==> config.mk <==
export PLATFORM = ihp-sg13g2
export DESIGN_NAME = board_support
export DESIGN_NICKNAME = d
export VERILOG_FILES = /design/src/rtl/board_support.sv
export SDC_FILE = /design/constraint.sdc
export NUM_CORES = 1
export LEC_CHECK = 0
export BUFFER_PORTS_ARGS = -buffer_cell sg13g2_buf_2
export CAP_MARGIN = 20
export CORE_ASPECT_RATIO = 0.9
export CORE_UTILIZATION = 55
export DETAILED_ROUTE_END_ITERATION = 10
export PLACE_DENSITY_LB_ADDON = 0.3
export SYNTH_ARGS = -nofsm -noshare
export SYNTH_HDL_FRONTEND = slang
export SYNTH_SLANG_ARGS = --single-unit
==> constraint.sdc <==
create_clock -name clock_in -period 1.45 [get_ports clock_in]
set_clock_uncertainty 0.1 [all_clocks]
set_input_delay 0.145 -clock clock_in [delete_from_list [all_inputs] [get_ports clock_in]]
set_output_delay 0.145 -clock clock_in [all_outputs]
set_load 0.01 [all_outputs]
==> src/rtl/board_support.sv <==
// Board-level conditioning: reset stretcher, clock-enable divider,
// button debouncer with press/release pulses and RGB status LED driver.
//
// Ports:
//   clock_in           - single system clock
//   reset_in           - synchronous active-high reset
//   buttons_in         - raw asynchronous button pins
//   status_mode_in     - 0 idle, 1 busy, 2 fail, 3 done
//   reset_out          - stretched active-high reset for the core
//   div_tick_out       - 1-cycle clock enable every DIV_RATIO cycles
//   button_level_out   - debounced level, 1 = pressed
//   button_press_out   - 1-cycle pulse on accepted press
//   button_release_out - 1-cycle pulse on accepted release
//   led_rgb_out        - registered {red,green,blue} drive
module board_support #(
    parameter int DIV_RATIO         = 3,
    parameter int RESET_CYCLES      = 65536,
    parameter int NUM_BUTTONS       = 1,
    parameter int BUTTON_ACTIVE_LOW = 1,
    parameter int DEBOUNCE_CYCLES   = 16000,
    parameter int BLINK_CYCLES      = 4000000,
    parameter int LED_ACTIVE_LOW    = 1
) (
    input  logic                   clock_in,
    input  logic                   reset_in,
    input  logic [NUM_BUTTONS-1:0] buttons_in,
    input  logic [1:0]             status_mode_in,
    output logic                   reset_out,
    output logic                   div_tick_out,
    output logic [NUM_BUTTONS-1:0] button_level_out,
    output logic [NUM_BUTTONS-1:0] button_press_out,
    output logic [NUM_BUTTONS-1:0] button_release_out,
    output logic [2:0]             led_rgb_out
);

    localparam int RW = $clog2(RESET_CYCLES + 1);
    localparam int DW = $clog2(DIV_RATIO);
    localparam int BW = $clog2(DEBOUNCE_CYCLES);
    localparam int LW = $clog2(BLINK_CYCLES + 1);

    localparam logic [RW-1:0] RST_END  = RW'(RESET_CYCLES);
    localparam logic [DW-1:0] DIV_LAST = DW'(DIV_RATIO - 1);
    localparam logic [BW-1:0] DB_LAST  = BW'(DEBOUNCE_CYCLES - 1);
    localparam logic [LW-1:0] BLK_LAST = LW'(BLINK_CYCLES - 1);

    localparam logic [NUM_BUTTONS-1:0] BTN_POL =
        {NUM_BUTTONS{BUTTON_ACTIVE_LOW != 0}};
    localparam logic [2:0] LED_POL = {3{LED_ACTIVE_LOW != 0}};

    // ---------------- reset stretcher ----------------
    logic [RW-1:0] rst_cnt;

    always_ff @(posedge clock_in) begin
        if (reset_in) begin
            rst_cnt   <= '0;
            reset_out <= 1'b1;
        end else if (reset_out) begin
            if (rst_cnt == RST_END) begin
                reset_out <= 1'b0;
            end else begin
                rst_cnt <= rst_cnt + 1'b1;
            end
        end
    end

    // ---------------- clock-enable divider ----------------
    logic [DW-1:0] div_cnt;

    always_ff @(posedge clock_in) begin
        if (reset_in || reset_out) begin
            div_cnt      <= '0;
            div_tick_out <= 1'b0;
        end else begin
            div_tick_out <= (div_cnt == DIV_LAST);
            div_cnt      <= (div_cnt == DIV_LAST) ? '0 : div_cnt + 1'b1;
        end
    end

    // ---------------- button debouncers ----------------
    // Polarity is normalised before the synchroniser so its reset
    // value reads as "not pressed" regardless of pin polarity.
    logic [NUM_BUTTONS-1:0] sync1;
    logic [NUM_BUTTONS-1:0] sync2;

    always_ff @(posedge clock_in) begin
        if (reset_in) begin
            sync1 <= '0;
            sync2 <= '0;
        end else begin
            sync1 <= buttons_in ^ BTN_POL;
            sync2 <= sync1;
        end
    end

    for (genvar i = 0; i < NUM_BUTTONS; i++) begin : g_btn
        logic [BW-1:0] db_cnt;
        logic          differs;

        assign differs = sync2[i] != button_level_out[i];

        always_ff @(posedge clock_in) begin
            if (reset_in || reset_out) begin
                db_cnt                <= '0;
                button_level_out[i]   <= 1'b0;
                button_press_out[i]   <= 1'b0;
                button_release_out[i] <= 1'b0;
            end else begin
                button_press_out[i]   <= 1'b0;
                button_release_out[i] <= 1'b0;
                if (!differs) begin
                    db_cnt <= '0;
                end else if (db_cnt == DB_LAST) begin
                    db_cnt                <= '0;
                    button_level_out[i]   <= sync2[i];
                    button_press_out[i]   <= sync2[i];
                    button_release_out[i] <= !sync2[i];
                end else begin
                    db_cnt <= db_cnt + 1'b1;
                end
            end
        end
    end

    // ---------------- status LED ----------------
    logic [LW-1:0] blk_cnt;
    logic          blink_on;
    logic [2:0]    led_on;

    always_ff @(posedge clock_in) begin
        if (reset_in) begin
            blk_cnt  <= '0;
            blink_on <= 1'b1;
        end else if (blk_cnt == BLK_LAST) begin
            blk_cnt  <= '0;
            blink_on <= !blink_on;
        end else begin
            blk_cnt <= blk_cnt + 1'b1;
        end
    end

    always_comb begin
        led_on = 3'b000;
        unique case (status_mode_in)
            2'd0: led_on = 3'b000;
            2'd1: led_on = {1'b0, blink_on, 1'b0};
            2'd2: led_on = 3'b100;
            2'd3: led_on = 3'b001;
        endcase
    end

    always_ff @(posedge clock_in) begin
        if (reset_in) begin
            led_rgb_out <= LED_POL;
        end else begin
            led_rgb_out <= led_on ^ LED_POL;
        end
    end

endmodule

==> ihp-sg13g2_excerpts/config.mk <==
# Excerpt of ihp-sg13g2/config.mk
# A value set with ?= is a default, which the design's own settings replace.
export DONT_USE_CELLS += \
sg13g2_lgcp_1 \
sg13g2_sighold \
sg13g2_slgcp_1 \
sg13g2_dfrbp_2
export IO_PLACER_V ?= Metal2
export IO_PLACER_H ?= Metal3
export CORE_MARGIN ?= 17.5
export PLACE_DENSITY ?= 0.65
export MIN_ROUTING_LAYER    ?= Metal2
export MAX_ROUTING_LAYER    ?= Metal5
==> ihp-sg13g2_excerpts/tech.lef <==
# Excerpt of ihp-sg13g2/lef/sg13g2_tech.lef
LAYER Metal2
  TYPE ROUTING ;
  DIRECTION VERTICAL ;
  PITCH 0.48 ;
  WIDTH 0.20 ;
END Metal2
LAYER Metal3
  TYPE ROUTING ;
  DIRECTION HORIZONTAL ;
  PITCH 0.42 ;
  WIDTH 0.20 ;
END Metal3
LAYER Metal4
  TYPE ROUTING ;
  DIRECTION VERTICAL ;
  PITCH 0.48 ;
  WIDTH 0.20 ;
END Metal4
LAYER Metal5
  TYPE ROUTING ;
  DIRECTION HORIZONTAL ;
  PITCH 0.42 ;
  WIDTH 0.20 ;
END Metal5
# Excerpt of ihp-sg13g2/lef/sg13g2_stdcell.lef
SITE CoreSite
  CLASS CORE ;
  SIZE 0.48 BY 3.78 ;
END CoreSite
==> ihp-sg13g2_excerpts/setRC.tcl <==
# Excerpt of ihp-sg13g2/setRC.tcl
# Resistance in kohm and capacitance in pF, per um of wire. Final timing uses extracted values instead.
set_layer_rc -layer Metal2 -resistance 2.53519E-03 -capacitance 1.69121E-04
set_layer_rc -layer Metal3 -resistance 1.54329E-03 -capacitance 1.82832E-04
set_layer_rc -layer Metal4 -resistance 6.31424E-04 -capacitance 1.66454E-04
set_layer_rc -layer Metal5 -resistance 6.84051E-04 -capacitance 8.57431E-05
set_wire_rc -signal -resistance 2.07259E-03 -capacitance 1.73072E-04
set_wire_rc -clock -resistance 2.48603E-03 -capacitance 1.44812E-04
==> ihp-sg13g2_excerpts/cells.lib <==
/* An excerpt, not the whole library; the values are those that the flow read. Cells: for some kinds
   of gate, the type with the most total area after synthesis (run 1). It also covers part of the
   worst setup path after synthesis (run 1). Delay tables are given for some arcs of that path, cut
   to the rows and columns near its slews and loads. Of an arc's conditions, only those that set its
   delay on the path are kept. The other tables are samples, cut to their first index points.
   Everything else is left out. */
/* ihp-sg13g2/lib/sg13g2_stdcell_typ_1p20V_25C.lib */
library (sg13g2_stdcell_typ_1p20V_25C) {
  delay_model : table_lookup;
  capacitive_load_unit (1,pf);
  leakage_power_unit : "1pW";
  time_unit : "1ns";
  voltage_unit : "1V";
  input_threshold_pct_fall : 50;
  input_threshold_pct_rise : 50;
  nom_temperature : 25;
  nom_voltage : 1.2;
  output_threshold_pct_fall : 50;
  output_threshold_pct_rise : 50;
  slew_lower_threshold_pct_fall : 20;
  slew_lower_threshold_pct_rise : 20;
  slew_upper_threshold_pct_fall : 80;
  slew_upper_threshold_pct_rise : 80;
  operating_conditions (sg13g2_stdcell_typ_1p20V_25C) {
    process : 1;
    temperature : 25;
    voltage : 1.2;
  }
  lu_table_template (TIMING_DELAY_7x7ds1) {
    variable_1 : input_net_transition;
    variable_2 : total_output_net_capacitance;
  }
  power_lut_template (passive_POWER_7x1ds1) {
    variable_1 : input_transition_time;
  }
  cell (sg13g2_and4_1) {
    area : 14.5152;
    cell_leakage_power : 151.909;
    pin (X) {
      direction : "output";
      function : "(A*B*C*D)";
      max_capacitance : 0.3;
      timing () {
        related_pin : "D";
        timing_sense : positive_unate;
        timing_type : combinational;
        cell_rise (TIMING_DELAY_7x7ds1) {
          index_1 ("0.0966, 0.174");
          index_2 ("0.001, 0.0234, 0.039");
          values ( \
            "0.167619, 0.250848, 0.296248", \
            "0.188147, 0.272422, 0.317811" \
          );
        }
      }
    }
    pin (A) {
      direction : "input";
      capacitance : 0.00236977;
      rise_capacitance : 0.0023564;
      fall_capacitance : 0.00238314;
    }
    pin (B) {
      direction : "input";
      capacitance : 0.00249579;
      rise_capacitance : 0.00253026;
      fall_capacitance : 0.00246131;
    }
    pin (C) {
      direction : "input";
      capacitance : 0.00249119;
      rise_capacitance : 0.00253497;
      fall_capacitance : 0.00244741;
    }
    pin (D) {
      direction : "input";
      capacitance : 0.00249915;
      rise_capacitance : 0.00255237;
      fall_capacitance : 0.00244592;
    }
  }
  cell (sg13g2_buf_2) {
    area : 9.072;
    pin (X) {
      direction : "output";
      function : "A";
      max_capacitance : 0.6;
      timing () {
        related_pin : "A";
        timing_sense : positive_unate;
        timing_type : combinational;
        cell_fall (TIMING_DELAY_7x7ds1) {
          index_1 ("0.0186, 0.0966");
          index_2 ("0.001, 0.0468");
          values ( \
            "0.0610477, 0.122568", \
            "0.0973287, 0.160149" \
          );
        }
      }
    }
    pin (A) {
      direction : "input";
      capacitance : 0.00261926;
      rise_capacitance : 0.002663;
      fall_capacitance : 0.00257552;
    }
  }
  cell (sg13g2_dfrbpq_1) {
    area : 48.9888;
    cell_leakage_power : 510.516;
    pin (Q) {
      direction : "output";
      function : "IQ";
      max_capacitance : 0.3;
      timing () {
        related_pin : "CLK";
        timing_sense : non_unate;
        timing_type : rising_edge;
        cell_rise (TIMING_DELAY_7x7ds1) {
          index_1 ("0.0186, 0.0966");
          index_2 ("0.001, 0.0234, 0.039");
          values ( \
            "0.156312, 0.221556, 0.264872", \
            "0.193883, 0.259702, 0.303134" \
          );
        }
      }
    }
    pin (CLK) {
      direction : "input";
      capacitance : 0.00276968;
      rise_capacitance : 0.00296935;
      fall_capacitance : 0.00253673;
      internal_power () {
        rise_power (passive_POWER_7x1ds1) {
          index_1 ("0.0186, 0.0966, 0.174");
          values ( \
            "0.0110468, 0.0106605, 0.0106869" \
          );
        }
      }
    }
    pin (D) {
      direction : "input";
      capacitance : 0.00141962;
      rise_capacitance : 0.00140953;
      fall_capacitance : 0.00142972;
    }
    pin (RESET_B) {
      direction : "input";
      capacitance : 0.00508666;
      rise_capacitance : 0.00509659;
      fall_capacitance : 0.00507838;
    }
    ff (IQ,IQN) {
      clear : "RESET_B'";
      clocked_on : "CLK";
      next_state : "D";
    }
  }
  cell (sg13g2_nand3_1) {
    area : 9.072;
    cell_leakage_power : 87.1848;
    pin (Y) {
      direction : "output";
      function : "!(A*B*C)";
      max_capacitance : 0.3;
    }
    pin (A) {
      direction : "input";
      capacitance : 0.00287977;
      rise_capacitance : 0.00291574;
      fall_capacitance : 0.0028438;
    }
    pin (B) {
      direction : "input";
      capacitance : 0.00300949;
      rise_capacitance : 0.00311491;
      fall_capacitance : 0.00290407;
    }
    pin (C) {
      direction : "input";
      capacitance : 0.00297917;
      rise_capacitance : 0.00310025;
      fall_capacitance : 0.00285809;
    }
  }
  cell (sg13g2_nand4_1) {
    area : 10.8864;
    pin (Y) {
      direction : "output";
      function : "!(A*B*C*D)";
      max_capacitance : 0.3;
      timing () {
        related_pin : "C";
        timing_sense : negative_unate;
        timing_type : combinational;
        cell_fall (TIMING_DELAY_7x7ds1) {
          index_1 ("0.0186, 0.0966");
          index_2 ("0.001, 0.0234");
          values ( \
            "0.0791897, 0.257114", \
            "0.10484, 0.287102" \
          );
        }
      }
    }
    pin (A) {
      direction : "input";
      capacitance : 0.00287103;
      rise_capacitance : 0.00290247;
      fall_capacitance : 0.00283958;
    }
    pin (B) {
      direction : "input";
      capacitance : 0.00301034;
      rise_capacitance : 0.00310698;
      fall_capacitance : 0.00291369;
    }
    pin (C) {
      direction : "input";
      capacitance : 0.00302907;
      rise_capacitance : 0.00313842;
      fall_capacitance : 0.00291972;
    }
    pin (D) {
      direction : "input";
      capacitance : 0.00299934;
      rise_capacitance : 0.00312127;
      fall_capacitance : 0.00287742;
    }
  }
  cell (sg13g2_nor2_1) {
    area : 7.2576;
    cell_leakage_power : 82.9235;
    pin (Y) {
      direction : "output";
      function : "!(A+B)";
      max_capacitance : 0.3;
    }
    pin (A) {
      direction : "input";
      capacitance : 0.00304068;
      rise_capacitance : 0.00301218;
      fall_capacitance : 0.00306918;
    }
    pin (B) {
      direction : "input";
      capacitance : 0.00291906;
      rise_capacitance : 0.00299277;
      fall_capacitance : 0.00284534;
    }
  }
  cell (sg13g2_nor4_2) {
    area : 21.7728;
    pin (Y) {
      direction : "output";
      function : "!(A+B+C+D)";
      max_capacitance : 0.6;
      timing () {
        related_pin : "C";
        timing_sense : negative_unate;
        timing_type : combinational;
        cell_rise (TIMING_DELAY_7x7ds1) {
          index_1 ("0.0186, 0.0966, 0.174");
          index_2 ("0.001, 0.0468, 0.078");
          values ( \
            "0.0914896, 0.366506, 0.550948", \
            "0.115165, 0.392629, 0.577629", \
            "0.13108, 0.416917, 0.602156" \
          );
        }
      }
    }
    pin (A) {
      direction : "input";
      capacitance : 0.00575888;
      rise_capacitance : 0.00569235;
      fall_capacitance : 0.0058254;
    }
    pin (B) {
      direction : "input";
      capacitance : 0.00571716;
      rise_capacitance : 0.00569981;
      fall_capacitance : 0.0057345;
    }
    pin (C) {
      direction : "input";
      capacitance : 0.00567206;
      rise_capacitance : 0.00570015;
      fall_capacitance : 0.00564397;
    }
    pin (D) {
      direction : "input";
      capacitance : 0.00553397;
      rise_capacitance : 0.00571868;
      fall_capacitance : 0.00534926;
    }
  }
  cell (sg13g2_xnor2_1) {
    area : 14.5152;
    pin (Y) {
      direction : "output";
      function : "!(A^B)";
      max_capacitance : 0.3;
      timing () {
        related_pin : "B";
        timing_sense : positive_unate;
        timing_type : combinational;
        when : "A";
        cell_rise (TIMING_DELAY_7x7ds1) {
          index_1 ("0.0186, 0.0966, 0.174");
          index_2 ("0.001, 0.0234");
          values ( \
            "0.0680719, 0.134896", \
            "0.100331, 0.168662", \
            "0.121679, 0.190904" \
          );
        }
      }
    }
    pin (A) {
      direction : "input";
      capacitance : 0.00562179;
      rise_capacitance : 0.00565498;
      fall_capacitance : 0.0055886;
    }
    pin (B) {
      direction : "input";
      capacitance : 0.00508831;
      rise_capacitance : 0.00510961;
      fall_capacitance : 0.00506701;
    }
  }
  cell (sg13g2_xor2_1) {
    area : 14.5152;
    cell_leakage_power : 184.817;
    pin (X) {
      direction : "output";
      function : "(A^B)";
      max_capacitance : 0.3;
    }
    pin (A) {
      direction : "input";
      capacitance : 0.00574527;
      rise_capacitance : 0.00581365;
      fall_capacitance : 0.00567688;
    }
    pin (B) {
      direction : "input";
      capacitance : 0.00513561;
      rise_capacitance : 0.00521677;
      fall_capacitance : 0.00505445;
    }
  }
}
# The excerpt's cells in the synthesized netlist (run 1)

Cells by type:

| cell             | count | area (um^2) |
|---|---|---|
| dfrbpq_1         | 66    | 3233.3 |
| xor2_1           | 30    | 435.5 |
| nor2_1           | 59    | 428.2 |
| xnor2_1          | 21    | 304.8 |
| nand3_1          | 19    | 172.4 |
| and4_1           | 8     | 116.1 |
| nand4_1          | 9     | 98.0 |
| nor4_2           | 2     | 43.5 |
| buf_2            | 3     | 27.2 |
| other types (23) | 83    | 816.4 |
| total            | 300   | 5675.4 |

# Worst setup path after synthesis (run 1), arc by arc

Ideal clock, no wire load.

Kind: register to register
Launch clock arrival: 0.0000 ns

Arcs:

| cell     | arc      | transitions  | input transition (ns) | output load (pF) | arc delay (ns) | output arrival (ns) |
|---|---|---|---|---|---|---|
| dfrbpq_1 | CLK -> Q | rise -> rise | 0.0000                | 0.0309           | 0.2332         | 0.2332 |
| and4_1   | D -> X   | rise -> rise | 0.1331                | 0.0108           | 0.2141         | 0.4473 |
| nand4_1  | C -> Y   | rise -> fall | 0.0692                | 0.0026           | 0.1085         | 0.5559 |
| buf_2    | A -> X   | fall -> fall | 0.0742                | 0.0310           | 0.1278         | 0.6837 |
| nor4_2   | C -> Y   | fall -> rise | 0.0601                | 0.0051           | 0.1289         | 0.8125 |
| xnor2_1  | B -> Y   | rise -> rise | 0.1156                | 0.0030           | 0.1117         | 0.9242 |
| nor2_1   | B -> Y   | rise -> fall | 0.0709                | 0.0014           | 0.0375         | 0.9617 |

Data arrival time: 0.9617 ns
Required time: 1.2262 ns
Setup slack: 0.2645 ns

==> results.md, run 1 <==
* Die footprint at 18,700 um2
* Fraction of layout cells with a size suffix above 1 at 10.8%
* Failing checks: max-fanout violations
* Most frequent cells in the layout: 66 x tiehi, 65 x dfrbpq_1, 59 x nor2_1
* Sink Count at 66
* Antenna Nets Post-Route at 0
* Peak supply drop at 0.00446 V
* Well Taps at 0
* Reg2Reg Depth at 7
* Slew Limit Fails at 0
* Max-fanout violation count at 1
* Final hold slack at 159 ps
* Worst reg-to-reg setup slack at 110 ps
* Top cell type's share of synthesized area at 57.0%
* WL Metal4 at 105 um
* Fmax achieved at 0.738 GHz
* Die H at 131 um
* Post-route minimum period at 1360 ps
* Grt total ovfl at 0
* Crit. End Element: register
* Synth Warn # at 1
* GP Congestion at 0.446
* #FFs+latches synth at 66
* H-tree Lvls at 4
* Top post-synthesis cells by area: dfrbpq_1 57%, xor2_1 7.7%, nor2_1 7.5%
* WL Metal3 at 2900 um
* CTS root buffer: buf_4
* Worst Path Max Fanout at 8
* Cts bufs inserted at 17
* Initial antenna violation count at 0
* Sequential share of the synthesized area at 57.0%
* Slowest CP cell: dlygate4sd3_1
* Area Overhead vs Synth at 19.6%
* Initial core utilization at 56.4%
* Maxcap violations at 0
* Most used flip-flop cell after synthesis: dfrbpq_1
* Largest net degree at the start of global routing at 17
* Sw Share at 14.9%
* Net Switching at 586 uW
* IO Count at 13
* Final setup vio count at 0
* Diode count at 0
* Vias at 2,129
* R2r startpoint: blk_cnt[1]
* CTS Buffer Depth at 2
* Fin nets at 411
* Internal cell power at 3360 uW
* Proportion of power drawn by the clock network at 35.1%
* Area of the mapped netlist at 5680 um2
* Final HPWL from detailed placement at 5350 um
* Pwr Total at 3950 uW
* Hold WC Path Type: reg2reg
* CTS tree: done
* Pwr dens at 581 nW/um2
* Final hold vios at 0
* Slew headroom at 90.4%
* Number of global-route vias before repair at 2,190
* Sequential share of power at 63.0%
* Power share of the combinational group at 2.0%
* Synth area leader: dfrbpq_1
* Core area at 10,100 um2
* Fin worst setup slack at 94.9 ps
* DRC Markers at 0
* Leakage dissipation at 0.242 uW
* Status: finished with violations
* CP Launch Point: reset_in
* Critical path data arrival time at 1470 ps
* Clk slew on worst S/H paths at 30 ps
* Total wire length at 7360 um
* Drt wl/cell at 17.6 um
* Fin crit share at 93.5%
* Setup WS pre-CTS at 91.6 ps
* Worst-margin pin slew at 240 ps
* First-pass GRT wire length at 12,400 um
* CP Cell Sequence: dlygate4sd3_1, buf_2, buf_1, buf_1, nor2b_1, nand2_1, dlygate4sd3_1
* GRT Overall Usage at 5.81%
* Worst skew pair latency at 330 ps
* Library cells used by synthesis at 32
* Chip width at 142 um
* WP data required at 1560 ps
* CP Launch Type: primary input
* Rows at 25
* Most common cell after layout, fill and taps aside: tiehi
* Total negative slack at 0 ps
* Post-Synthesis Cells at 300
* Crit path kind: in2reg
* Metal2 Wirelength at 4350 um
* Vias/cell at 5.09
* End of the critical path: led_rgb_out[0]
* CP max stage delay at 370 ps
* Number of port buffers at 12
* First drt pass iteration count at 4
* Syn_area_per_cell at 18.9 um2
* Worst r2r dst: blk_cnt[19]
* Initial drt markers at 115
## power groups by stage
stage	combinational, uW	sequential (uW)	clock (uW)
after floorplan	51.4	2510	0
after detailed placement	66.6	2510	0
after global routing	88.0	2480	1500
after global placement	65.5	2510	0
after CTS	74.8	2480	1410
final	77.0	2480	1380
## stage by stage
stage,instances,util [%],area (um2)
global placement,381,61.8,6230
floorplan,365,-,6150
finish,418,67.4,6790
detailed placement,381,61.8,6230
global route,418,67.4,6790
CTS,417,67.3,6780
## cells by family (layout without fill, tap and decap cells)
| group | count (synthesis) | after routing | synth area share, % |
|---|---|---|---|
| AOI/OAI and AO/OA | 5 | 5 | 0.831 |
| other | 1 | 66 | 0.128 |
| buffers and inverters | 18 | 71 | 3.16 |
| DFF | 66 | 66 | 57.0 |
| xor gates and xnor gates | 51 | 51 | 13.0 |
| muxes | 1 | 1 | 0.320 |
| and+or+nand+nor | 158 | 158 | 25.5 |
## how the worst min path moves through the flow
stage | from | end | cells past startpoint
floorplan | buttons_in | sync1 | 1
global placement | div_cnt[1] | div_cnt[0] | 1
detailed placement | div_cnt[1] | div_cnt[0] | 1
CTS | div_cnt[1] | div_cnt[0] | 1
global route | buttons_in | sync1 | 3
finish | div_cnt[1] | div_cnt[0] | 1
## final cells by class
cell class | count | area, um2
Inverter | 7 | 38.1
Tie cell | 66 | 479
Clock inverter | 14 | 76.2
Clock buffer | 17 | 392
Multi-Input combinational cell | 215 | 2260
Timing Repair Buffer | 33 | 312
Sequential cell | 66 | 3240
Fill cell | 467 | 3280
## routing by layer
metal / GRT usage (%) / vias up / share of wire [%]
Metal1: - / 1208 / -
Metal2: 15.4 / 899 / 59
Metal3: 8.58 / 22 / 39
Metal4: 0 / 0 / 1.4
Metal5: 0 / - / 0
## flip-flops by register name (all words and copies together) (netlist names)
| register | count |
|---|---|
| button_press_out | 1 |
| blk_cnt | 22 |
| led_rgb_out | 3 |
| reset_out | 1 |
| div_cnt | 2 |
| rst_cnt | 17 |
| blink_on | 1 |
| sync1 | 1 |
| sync2 | 1 |
| g_btn.db_cnt | 14 |
| button_release_out | 1 |
| button_level_out | 1 |
| div_tick_out | 1 |
## worst max-delay path: cells and delay by family
kind | cells | cell delay (ps)
buf+inv | 5 | 1170
simple gates | 2 | 160
## timing repair
item | in CTS | in global routing
hold buffers | 5 | 0
setup buffers | 0 | 1
hold endpoints to repair | 6 | 0
endpoints found under the setup margin | 0 | 8
resized for setup | 0 | 2
## synth_stat cells, drive strengths merged (6+ instances only)
cell	number
and2	7
and3	8
and4	8
buf	11
dfrbpq	66
inv	7
nand2	16
nand2b	6
nand3	19
nand4	9
nor2	62
nor4	9
xnor2	21
xor2	30
Note: power is estimated with default switching activity, not from simulation.
==> inputs of run 2 (changes only) <==
--- a/config.mk
+++ b/config.mk
@@ -9,8 +9,9 @@
 export CAP_MARGIN = 20
 export CORE_ASPECT_RATIO = 0.9
 export CORE_UTILIZATION = 55
+export CTS_CLUSTER_SIZE = 6
 export DETAILED_ROUTE_END_ITERATION = 10
-export PLACE_DENSITY_LB_ADDON = 0.3
+export PLACE_DENSITY_LB_ADDON = 0.2
 export SYNTH_ARGS = -nofsm -noshare
 export SYNTH_HDL_FRONTEND = slang
 export SYNTH_SLANG_ARGS = --single-unit
==> results.md, run 2 (synthesis results as in run 1) <==
* Most frequent cells in the layout: 66 x dfrbpq_1, 66 x tiehi, 59 x nor2_1
* Die footprint at 18,700 um2 (unchanged)
* Vias at 2,125 (-0.19%)
* Initial core utilization at 56.4% (unchanged)
* CTS tree: done
* First drt pass iteration count at 4 (unchanged)
* Chip width at 142 um (unchanged)
* Pwr Total at 3940 uW (-0.20%)
* Fraction of layout cells with a size suffix above 1 at 10.5% (-0.24 points)
* Number of port buffers at 12 (unchanged)
* Fill count at 482 (+3.2%)
* CP Launch Type: register
* Final setup vio count at 0 (unchanged)
* Crit path kind: reg2reg
* IO Count at 13 (unchanged)
* DRC Markers at 0 (unchanged)
* Worst Path Max Fanout at 8 (unchanged)
* Hold WC Path Type: reg2reg
* Max reg flops at 22 (unchanged)
* Status: finished with violations
* Total wire length at 7140 um (-2.9%)
* Final HPWL from detailed placement at 5160 um (-3.6%)
* Initial antenna violation count at 0 (unchanged)
* Well Taps at 0 (unchanged)
* Die H at 131 um (unchanged)
* Worst-margin pin slew at 208 ps (-32.6 ps)
* CP max stage delay at 230 ps (-140 ps)
* Diode count at 0 (unchanged)
* GRT Overall Usage at 5.82% (+0.011 points)
* H-tree Lvls at 4 (unchanged)
* Worst path buffer plus inverter count at 1 (-4)
* Post-route cell area at 6790 um2 (about the same)
* Area Overhead vs Synth at 19.7% (about the same)
* Slew headroom at 91.7% (+1.3 points)
* Final Non-Filler Cells at 418 (unchanged)
* Grt total ovfl at 0 (unchanged)
* Failing checks: max-fanout violations
* Dpl cell area at 6230 um2 (about the same)
* Largest regs: blk_cnt (22), rst_cnt (17), g_btn.db_cnt (14)
* Slowest CP cell: dfrbpq_1
* Slew Limit Fails at 0 (unchanged)
* GP Congestion at 0.444 (-0.38%)
* Fmax achieved at 0.731 GHz (-0.88%)
* Drt wl/cell at 17.1 um (-2.9%)
* Post-placement cell count at 380 (-0.26%)
* Sink Count at 66 (unchanged)
* Vias/cell at 5.08 (-0.19%)
* Crit. End Element: register
* Crit path max-delay family: simple AND/OR/NAND/NOR gates
* Max-fanout violation count at 1 (unchanged)
* Largest net degree at the start of global routing at 17 (unchanged)
* Cts bufs inserted at 17 (unchanged)
* CTS Buffer Depth at 2 (unchanged)
* Worst skew pair latency at 330 ps (about the same)
* CP Cell Sequence: nand4_1, nor3_2, and4_1, or2_1, buf_2, nor2_1
* Leakage dissipation at 0.238 uW (-1.6%)
* First-pass GRT wire length at 12,200 um (-1.0%)
* Final hold vios at 0 (unchanged)
* Maxcap violations at 0 (unchanged)
* Peak supply drop at 0.00848 V (+90%)
* Clk slew on worst S/H paths at 30 ps (about the same)
* Initial drt markers at 121 (+5.2%)
* CTS root buffer: buf_4
* Antenna Nets Post-Route at 0 (unchanged)
* WP data required at 1560 ps (about the same)
* Pwr dens at 580 nW/um2 (-0.25%)
* Largest Register: blk_cnt
* Number of global-route vias before repair at 2,180 (-0.46%)
* Fin nets at 411 (unchanged)
* Fin crit share at 94.3% (+0.83 points)
* Core area at 10,100 um2 (unchanged)
* Critical path data arrival time at 1480 ps (about the same)
* Rows at 25 (unchanged)
* Post-route minimum period at 1370 ps (+12.0 ps)
==> run 2: layout make-up <==
cell class	count	area [um2]	area share (%)
clock buffer	17	392	5.77
clock inverter	14	76.2	1.12
inverter	7	38.1	0.561
multi-input combinational	215	2260	33.2
sequential	66	3230	47.6
tie	66	479	7.05
timing repair buffer	33	318	4.68
==> run 2: timing repair <==
item / CTS / global route
hold endpoints to repair: 6 / 0
setup endpoints to repair: 0 / 11
hold buffers: 5 / 0
resized for setup: 0 / 1
setup buffers: 0 / 2
==> run 2: metal layers <==
layer   GRT usage (%)  wire (um)
Metal2           14.6       4030
Metal5              0          1
Metal4         0.0487        150
Metal3           9.16       2950
==> run 2: final timing paths <==
| path | start | to | slack, ps | depth (start not counted) |
|---|---|---|---|---|
| max | blk_cnt[0] | blk_cnt[1] | 80 | 6 |
| min | sync1 | sync2 | 160 | 1 |
| max reg2reg | blk_cnt[0] | blk_cnt[1] | 80 | 6 |
| min reg2reg | sync1 | sync2 | 160 | 1 |
==> run 2: power breakdown <==
part | switching, uW | internal [uW] | total, uW
combinational | 47.3 | 30.2 | 77.5
clock | 518 | 859 | 1380
sequential | 12.5 | 2470 | 2480
total | 578 | 3360 | 3940
==> run 2: per-stage QoR <==
step / utilization (%) / setup TNS, ps / hold WS [ps] / worst slack [ps]
finish: 67.4 / 0 / 158 / 82.8
global route: 67.4 / -35.8 / 169 / -18.8
CTS: 67.3 / 0 / 160 / 75.9
detailed placement: 61.8 / 0 / 151 / 88.1
global placement: 61.8 / 0 / 149 / 167
floorplan: - / 0 / 101 / 264
